File: config.mk
export PLATFORM = asap7
export DESIGN_NAME = alu_result_queue
export DESIGN_NICKNAME = d
export VERILOG_FILES = /design/src/rtl/alu_result_queue.sv
export SDC_FILE = /design/constraint.sdc
export NUM_CORES = 1
export LEC_CHECK = 0
export BUFFER_PORTS_ARGS = -buffer_cell BUFx4_ASAP7_75t_R
export CAP_MARGIN = 20
export CORE_AREA = 1.2 1.2 13.3 13.5
export CORNER = WC
export CTS_CLUSTER_SIZE = 30
export DETAILED_ROUTE_END_ITERATION = 12
export DIE_AREA = 0 0 14.5 14.7
export MAX_ROUTING_LAYER = M5
export PLACE_DENSITY = 0.87
export SYNTH_ARGS = -nofsm -noshare
export SYNTH_HDL_FRONTEND = slang
export SYNTH_SLANG_ARGS = --single-unit
File: constraint.sdc
# times in ps, capacitances in fF
create_clock -name Clk -period 1010 [get_ports Clk]
set_clock_uncertainty 20 [all_clocks]
set_input_delay 50.5 -clock Clk [delete_from_list [all_inputs] [get_ports Clk]]
set_output_delay 50.5 -clock Clk [all_outputs]
set_load 2 [all_outputs]
File: src/rtl/alu_result_queue.sv
// ALU output selector with N/Z/C/V flag generation, feeding a DEPTH-entry
// valid/ready result FIFO toward writeback. Also keeps a sticky overflow and an op counter.
module alu_result_queue #(
  parameter int WIDTH = 16,
  parameter int DEPTH = 4,
  parameter int CNT_W = 16
) (
  input  logic             Clk,
  input  logic             nReset,
  input  logic [1:0]       Control,
  input  logic             In_Valid,
  output logic             In_Ready,
  input  logic [WIDTH-1:0] ADD_SUB_In,
  input  logic             Carry_In,
  input  logic             Overflow_In,
  input  logic [WIDTH-1:0] OR_In,
  input  logic [WIDTH-1:0] AND_In,
  output logic             ADD_SUB_SEL,
  output logic [WIDTH-1:0] nBitOut,
  output logic [3:0]       Flags,
  output logic             Out_Valid,
  input  logic             Out_Ready,
  output logic             Sticky_V,
  input  logic             Clear_Sticky,
  output logic [CNT_W-1:0] Op_Count
);

  localparam int PTR_W = (DEPTH > 1) ? $clog2(DEPTH) : 1;
  localparam logic [PTR_W:0] FULL_OCC = (PTR_W+1)'(DEPTH);

  logic [WIDTH-1:0] r_data_mem [DEPTH];
  logic [3:0]       r_flag_mem [DEPTH];
  logic [PTR_W-1:0] r_wr_ptr;
  logic [PTR_W-1:0] r_rd_ptr;
  logic [PTR_W:0]   r_occ;
  logic [CNT_W-1:0] r_op_cnt;
  logic             r_sticky;

  logic [WIDTH-1:0] w_result;
  logic [3:0]       w_flags;
  logic             w_push;
  logic             w_pop;

  // Carry and overflow only mean something for adder results.
  function automatic logic [3:0] calc_flags(input logic [WIDTH-1:0] res,
                                            input logic arith,
                                            input logic carry,
                                            input logic ovf);
    return {res[WIDTH-1], (res == '0), arith & carry, arith & ovf};
  endfunction

  assign ADD_SUB_SEL = (Control == 2'b11);

  always_comb begin
    w_result = AND_In;
    if (Control[1])      w_result = ADD_SUB_In;
    else if (Control[0]) w_result = OR_In;
  end

  assign w_flags = calc_flags(w_result, Control[1], Carry_In, Overflow_In);

  // Full check uses registered occupancy only, so Out_Ready never reaches In_Ready.
  assign In_Ready  = (r_occ != FULL_OCC) && nReset;
  assign Out_Valid = (r_occ != '0);
  assign w_push    = In_Valid && In_Ready;
  assign w_pop     = Out_Valid && Out_Ready;

  assign nBitOut  = Out_Valid ? r_data_mem[r_rd_ptr] : '0;
  assign Flags    = Out_Valid ? r_flag_mem[r_rd_ptr] : '0;
  assign Sticky_V = r_sticky;
  assign Op_Count = r_op_cnt;

  always_ff @(posedge Clk) begin
    if (!nReset) begin
      r_wr_ptr <= '0;
      r_rd_ptr <= '0;
      r_occ    <= '0;
      r_op_cnt <= '0;
      r_sticky <= 1'b0;
    end else begin
      if (w_push) begin
        r_wr_ptr <= r_wr_ptr + 1'b1;
        r_op_cnt <= r_op_cnt + 1'b1;
      end
      if (w_pop) r_rd_ptr <= r_rd_ptr + 1'b1;
      case ({w_push, w_pop})
        2'b10:   r_occ <= r_occ + 1'b1;
        2'b01:   r_occ <= r_occ - 1'b1;
        default: r_occ <= r_occ;
      endcase
      if (w_push && w_flags[0]) r_sticky <= 1'b1;
      else if (Clear_Sticky)    r_sticky <= 1'b0;
    end
  end

  always_ff @(posedge Clk) begin
    if (w_push) begin
      r_data_mem[r_wr_ptr] <= w_result;
      r_flag_mem[r_wr_ptr] <= w_flags;
    end
  end

endmodule

# [Yosys cells after proc, flatten, opt, wreduce, memory -nomap -nowiden]
# Memories as Yosys holds them, arrays and structs flattened. A register that Yosys moved wholly into a read port is not among the register bits.
# Index checks and enable logic that the tools add are counted.
# W data, S select, Z words.
[word_totals] register_bits=24 ramBits=80 input_bits=57 output_inout_bits=40 wordCells=39 n_memories=2
[mem_list] memory="r_data_mem" words=4 width=16 read_ports=1 rd_clocked_by_memory_dff=1 wr=1 line_no="31" source="logic [WIDTH-1:0] r_data_mem [DEPTH];"
[mem_list] memory="r_flag_mem" words=4 width=4 read_ports=1 rd_clocked_by_memory_dff=1 wr=1 line_no="32" source="logic [3:0] r_flag_mem [DEPTH];"
[classes] n_addsub=5 eq_ne=4 n_mux=13 n_bitwise=2 n_reduce_logical=8
[ops] cell="$mux W16" count=3
[ops] cell="$add A16 B1 Y16 const B" count=1
[ops] cell="$logic_not A16 Y1" count=1
[ops] cell="$mux W2" count=4
[ops] cell="$pmux W3 S2" count=1
[ops] cell="$add A2 B1 Y2 const B" count=2
[ops] cell="$eq A2 B2 Y1 const B" count=2
[ops] cell="$logic_and A1 B1 Y1" count=4
[ops] cell="$mux W1" count=4
[ops] cell="$mux W4" count=1
[ops] cell="$reduce_bool A2 Y1" count=2
[ops] cell="$add A3 B1 Y3 const B" count=1
[ops] cell="$ne A3 B3 Y1 const B" count=1
[ops] cell="$reduce_bool A3 Y1" count=1
[ops] cell="$sub A3 B1 Y3 const B" count=1
[ops] cell="$and A1 B1 Y1" count=2
[ops] cell="$eq A2 B1 Y1 const B" count=1

# [Depth between registers and ports, before layout]
# Gate-level depths: netlist of the first run.
[logic_depth] ltp_word=5 depth_mapped=9 depth_no_buf=5

# [Least setup slack after synthesis of the first run]
# Ideal clock, no wire load.
[synth_path] path_kind="reg-to-reg" from="reg r_op_cnt[2] (netlist: Op_Count[2])" to="reg r_op_cnt[13] (netlist: Op_Count[13])" setup_time_ps=29.2 arrival_ps=425.1 t_required_ps=960.8 path_slack_ps=535.7 path_stages_with_launch=6 path_buffers=0 synth_period_minus_slack_ps=474.3 cell_sequence="DFFHQNx1 OR5x1 OR5x1 OR5x1 OAI21x1 AND3x2"
[synth_via] elab_chain_len=1
[synth_rtl] item="from (decl)" line_no="36" source="logic [CNT_W-1:0] r_op_cnt;"
[synth_rtl] item="from (signal assigned)" line_no="83" source="r_op_cnt <= r_op_cnt + 1'b1;"
[synth_rtl] item="$add A16 B1 Y16" line_no="83"
# Every way passes these cells.
# A chain may end at the register's enable or synchronous reset.

==> results of run 1 <==
==> worst max-delay path, cell delays in order, from the launching register on <==
cell	delay, ps
DFFHQNx3	184
BUFx2	153
NAND2x1	30
OA211x2	64
OA21x2	39
BUFx4	42
==> cells in the final DEF, fill, tap and decap left out, types with 8 or more instances in the layout <==
| master | Yosys | final |
|---|---|---|
| NOR2x1 | 45 | 45 |
| BUFx2 | 40 | 9 |
| AND3x1 | 15 | 15 |
| AO21x1 | 41 | 41 |
| OA211x2 | 51 | 51 |
| DFFHQNx1 | 102 | 101 |
| OA21x2 | 64 | 64 |
| INVx1 | 81 | 81 |
| XNOR2x2 | 9 | 9 |
| OR3x1 | 8 | 8 |
| OAI21x1 | 8 | 8 |
| NAND2x1 | 100 | 100 |
| AND2x2 | 35 | 35 |
| BUFx4 | 0 | 105 |
==> path summary, 6_finish.rpt <==
kind | startpoint | endpoint | cells past startpoint
worst max-delay path | flip-flop | nBitOut[2] | 5
worst min-delay path | Out_Ready | flip-flop | 4
worst max register to register | r_occ[0]$_SDFFE_PN0P_ | r_data_mem[0][6]$_DFFE_PP_ | 6
worst min register to register | r_flag_mem[3][3]$_DFFE_PP_ | r_flag_mem[3][3]$_DFFE_PP_ | 2
==> power breakdown <==
part | leakage [uW] | internal [uW] | switching, uW
Sequential | 0.301 | 124 | 14.2
Clock | 0.0242 | 15.5 | 32.5
Combinational | 0.818 | 52.2 | 32.2
Total | 1.14 | 192 | 78.9
==> cell usage after synthesis (all sizes together), types with 2 or more instances <==
cell and n:
OA22 6, OAI21 8, AO31 4, OR3 8
OR4 5, XNOR2 11, AND2 36, OR2 2
AND5 2, OA211 51, AO21 41, AND3 17
NOR2 45, INV 81, OR5 6, NAND2 100
DFFHQN 102, OA21 64, BUF 45
==> registers in the layout (all words and copies together), names as in the netlist, named ones only <==
signal,flops
Op_Count,16
Sticky_V,1
r_data_mem,60
r_flag_mem,16
r_occ,3
r_rd_ptr,2
r_wr_ptr,2
==> metrics by stage <==
step,area [um2],instances,worst slack (ps)
floorplan,78.0,640,536
global placement,87.6,788,439
detailed placement,87.6,788,426
CTS,89.4,805,309
global route,89.5,806,279
finish,89.5,806,306
==> logic make-up after synthesis <==
family | count (synthesis) | share of synthesized area (%)
AO/OA/AOI/OAI | 177 | 24.7
XOR/XNOR | 12 | 2.50
buffers and inverters | 126 | 8.88
flip-flops | 102 | 38.1
AND/OR/NAND/NOR | 223 | 25.7
==> cell type report <==
class	count	area share, %
clock buffer	9	1.03
clock inverter	6	0.863
inverter	81	3.96
multi-input combinational	412	46.2
sequential	102	33.3
tap	90	2.93
timing repair buffer	106	11.8
==> per-layer routing <==
metal  vias up  global-route usage, %  part of all wire [%]
M7           -                      -                     0
M5           0                   2.59                   4.4
M3         313                   16.9                    47
M6           0                      -                     0
M4          71                   3.43                    10
M2        2821                   19.8                    38
M1        2242                      -                     -
==> reports/qor.csv, run 1 <==
metric,value,unit
detailed-route DRC error count,0,
Pwr Density,3040,mW/mm2
total negative slack,0,ps
post-synth top area cell,DFFHQNx1,
Global Route Usage Sum,11.4,%
Final ANT Viol Nets,0,
Diodes inserted,0,
root buffer cell,BUFx4,
Worst setup SP type,flip-flop,
synthesized flop and latch total,102,
Port Buffer Count,96,
# clock sinks,102,
DR vias,5447,
Post-Syn Area,78.0,um2
first-pass GRT wire length,2430,um
crit path capture type,output port,
Routed wire per std cell,1.86,um
Syn Inst Count,640,
final core utilization,61.2,%
initial core utilization,53.3,%
critical path type,reg -> out,
routed wire length on M3,709,um
Leak,1.14,uW
post-route total power,272,uW
Final Hold Vio Count,0,
Final Critical Period,704,ps
Placer Congestion,0.580,
wire length on M2,569,um
TritonCTS clock tree,done,
worst hold slack,5.79,ps
routed wire length,1500,um
HP Class,in -> reg,
register area share after synthesis,38.1,%
Final Cycle Share,69.7,%
post-detail-place hpwl,1110,um
Main synth FF type,DFFHQNx1,
critical path required time,940,ps
die width,14.5,um
Synth Area per Inst,0.122,um2
synth top area cells,"DFFHQNx1 38%, NAND2x1 11%, OA21x2 8.4%",
worst-margin pin slew,263,ps
Worst Path Max Fanout,42,
core area,146,um2
area growth from synthesis to layout,14.7,%
status,"finished, final reports clean",
RSZ-0062 raised after global routing,false,
post-CTS sizing,0,
nets,769,
Overflow after GRT,0,
routed vias/inst,6.76,
worst path arrival time,634,ps
# setup viols final,0,
First-pass DRT Iterations,4,
Post-CTS Setup Bufs,0,
Clock Latency Late Sink,98,ps
Clock Pin Slew Worst Setup and Hold Paths,46,ps
Max Cap Violations,0,
FP Rows,45,
Multi-input gate area,41.3,um2
Synth async-reset ratio,0,%
routed wl M4,154,um
FILL cells,711,
Yosys warnings,1,
max-slew headroom at the worst pin,17.9,%
Seq. cell area,29.8,um2
Yosys cell types,33,
R2R Setup Slk,464,ps
Detailed Route Iter0 Violations,110,
Max IR drop VDD,0.870,mV
Hold Buf Count CTS,2,
post-synth top area share,38.1,%
Post-Syn Nets,697,
largest net degree at the start of global routing,43,
number of CTS-inserted buffers,9,
DIE AREA,213,um2
vias in the first global route,5236,
share of layout cells above drive strength 1,42.2,%
# H-tree levels,3,
Chip Height,14.7,um
I/O pin count,97,
Peak Freq,1420,MHz
largest buffer count on any clock path,2,
Max Slew Vio Count,0,
Note: power is estimated with default switching activity, not from simulation.
==> run 2: changes to the inputs <==
==> constraint.sdc (replaced) <==
# times in ps, capacitances in fF
create_clock -name Clk -period 710 [get_ports Clk]
set_clock_uncertainty 20 [all_clocks]
set_input_delay 35.5 -clock Clk [delete_from_list [all_inputs] [get_ports Clk]]
set_output_delay 35.5 -clock Clk [all_outputs]
set_load 2 [all_outputs]
==> run 2 against run 1 <==
Die area stayed put. Global-route usage is 0.16 points higher. First-iteration DRC count is 17% higher. Via count is 3.9% higher. Setup slack worse by 190 ps. Clock power is 76% higher. Combinational power is 43% higher. Count of clock-buffer cells in the layout is 2 higher. Hold slack worse by 3.9 ps. Critical path type unchanged. Critical endpoint is now nBitOut[4].
==> reports/qor.csv, run 2 (synthesis results as in run 1) <==
metric,value,unit,change
routed vias/inst,6.93,,was 6.76
routed wl M4,160,um,was 154 um
CP peak stage delay,175,ps,was 184 ps
Final Critical Period,598,ps,
final core utilization,62.2,%,was 61.2%
Leak,1.17,uW,was 1.14 uW
critical path required time,655,ps,was 940 ps
Non-Filler Instances,817,,was 806
Port Buffer Count,96,,unchanged
max-slew headroom at the worst pin,15.0,%,was 17.9%
HP Class,in -> reg,,unchanged
worst-margin pin slew,272,ps,was 263 ps
post-route total power,403,uW,was 272 uW
total negative slack,0,ps,unchanged
"commonest cells after routing, fill and taps aside","105 x BUFx4, 101 x DFFHQNx1, 100 x NAND2x1, 81 x INVx1, 64 x OA21x2",,unchanged
routed wire length on M3,736,um,was 709 um
initial core utilization,53.3,%,unchanged
detailed-route DRC error count,0,,unchanged
Chip Height,14.7,um,unchanged
GRT Max-Usage Layer,M2,,unchanged
die width,14.5,um,unchanged
crit path capture type,output port,,unchanged
Worst Path Max Fanout,43,,was 42
Placer Congestion,0.570,,was 0.580
root buffer cell,BUFx4,,unchanged
Detailed Route Iter0 Violations,129,,was 110
Seq. cell area,29.8,um2,unchanged
First-pass DRT Iterations,4,,unchanged
post-detail-place hpwl,1120,um,was 1110 um
DIE AREA,213,um2,unchanged
M3 Resource Use GR,18.0,%,was 16.9%
# H-tree levels,3,,unchanged
status,"finished, final reports clean",,unchanged
Final Hold Vio Count,0,,unchanged
routing usage on M4,3.41,%,was 3.43%
area growth from synthesis to layout,16.7,%,was 14.7%
I/O pin count,97,,unchanged
first-pass GRT wire length,2460,um,was 2430 um
routed wire length,1530,um,was 1500 um
FP Rows,45,,unchanged
core area,146,um2,unchanged
Max IR drop VDD,1.26,mV,was 0.870 mV
largest buffer count on any clock path,2,,unchanged
Crit-path slowest cell,DFFHQNx3,,unchanged
Max Slew Vio Count,0,,unchanged
Overflow after GRT,0,,unchanged
largest net degree at the start of global routing,44,,was 43
critical path type,reg -> out,,unchanged
FILL cells,705,,was 711
worst hold slack,1.91,ps,was 5.79 ps
Worst setup SP type,flip-flop,,unchanged
worst path arrival time,542,ps,was 634 ps
crit-path cells,BUFx6f -> NAND2x1 -> OA211x2 -> OA21x2 -> BUFx4,,was BUFx2 -> NAND2x1 -> OA211x2 -> OA21x2 -> BUFx4
M2 Use GR,18.9,%,was 19.8%
RSZ-0062 raised after global routing,false,,unchanged
# setup viols final,0,,unchanged
DR vias,5661,,was 5447
Pwr Density,4430,mW/mm2,was 3040 mW/mm2
Final Cycle Share,84.2,%,
number of CTS-inserted buffers,9,,unchanged
# clock sinks,102,,unchanged
Diodes inserted,0,,unchanged
Clock Latency Late Sink,99,ps,was 98 ps
Peak Freq,1670,MHz,
max FFs per register,60,,unchanged
share of layout cells above drive strength 1,43.1,%,was 42.2%
Max Cap Violations,0,,unchanged
Multi-input gate area,41.3,um2,unchanged
TritonCTS clock tree,done,,unchanged
Final ANT Viol Nets,0,,unchanged
Clock Pin Slew Worst Setup and Hold Paths,49,ps,was 46 ps
nets,779,,was 769
Post-Place Cells,787,,was 788
"commonest non-fill, non-tap cell in the layout",BUFx4,,unchanged
Largest Register,r_data_mem,,unchanged
vias in the first global route,5365,,was 5236
Global Route Usage Sum,11.6,%,was 11.4%
wire length on M2,558,um,was 569 um
Routed wire per std cell,1.88,um,was 1.86 um
==> run 2: worst paths after layout <==
| check | startpoint | endpoint | depth (start not counted) | slack (ps) |
|---|---|---|---|---|
| max reg2reg | r_occ[0]$_SDFFE_PN0P_ | r_flag_mem[3][2]$_DFFE_PP_ | 5 | 193 |
| max | flip-flop | nBitOut[4] | 5 | 112 |
| min | ADD_SUB_In[11] | r_data_mem[0][11]$_DFFE_PP_ | 4 | 2 |
| min reg2reg | r_data_mem[3][13]$_DFFE_PP_ | r_data_mem[3][13]$_DFFE_PP_ | 2 | 77 |
==> run 2: where the power goes <==
group	internal, uW	leakage [uW]	switching [uW]
logic	74.8	0.833	46.1
clock network	35.3	0.0364	49.1
registers	177	0.301	19.8
==> run 2: through the flow <==
step	instance area, um2	setup WS (ps)
after floorplan	78.0	236
after global placement	87.6	208
after detailed placement	87.6	194
after CTS	91.0	119
after global routing	91.1	95.7
final	91.1	112
==> run 2: per-layer routing <==
| layer | part of all wire, % | vias to the layer above |
|---|---|---|
| M1 | - | 2261 |
| M2 | 36 | 2990 |
| M3 | 48 | 341 |
| M4 | 10 | 69 |
| M5 | 5.0 | 0 |
| M6 | 0 | 0 |
| M7 | 0 | - |
==> run 2: cell type report <==
| type | count | area share (%) |
|---|---|---|
| Clock inverter | 5 | 1.04 |
| Tap cell | 90 | 2.88 |
| Timing Repair Buffer | 116 | 12.5 |
| Inverter | 81 | 3.89 |
| Multi-Input combinational cell | 412 | 45.4 |
| Sequential cell | 102 | 32.7 |
| Clock buffer | 11 | 1.62 |
==> run 2: worst max-delay path: cells and delay by family, from the launching register on <==
kind                   cells  cell delay (ps)
DFF                        1              175
buffers and inverters      2              131
AOI/OAI and AO/OA          2               97
and+or+nand+nor            1               21
==> run 2: what timing repair did <==
| action | in CTS | in global routing |
|---|---|---|
| gates resized for setup | 0 | 0 |
| hold buffers | 13 | 1 |
| setup buffers | 0 | 0 |
| endpoints found under the hold margin | 40 | 1 |
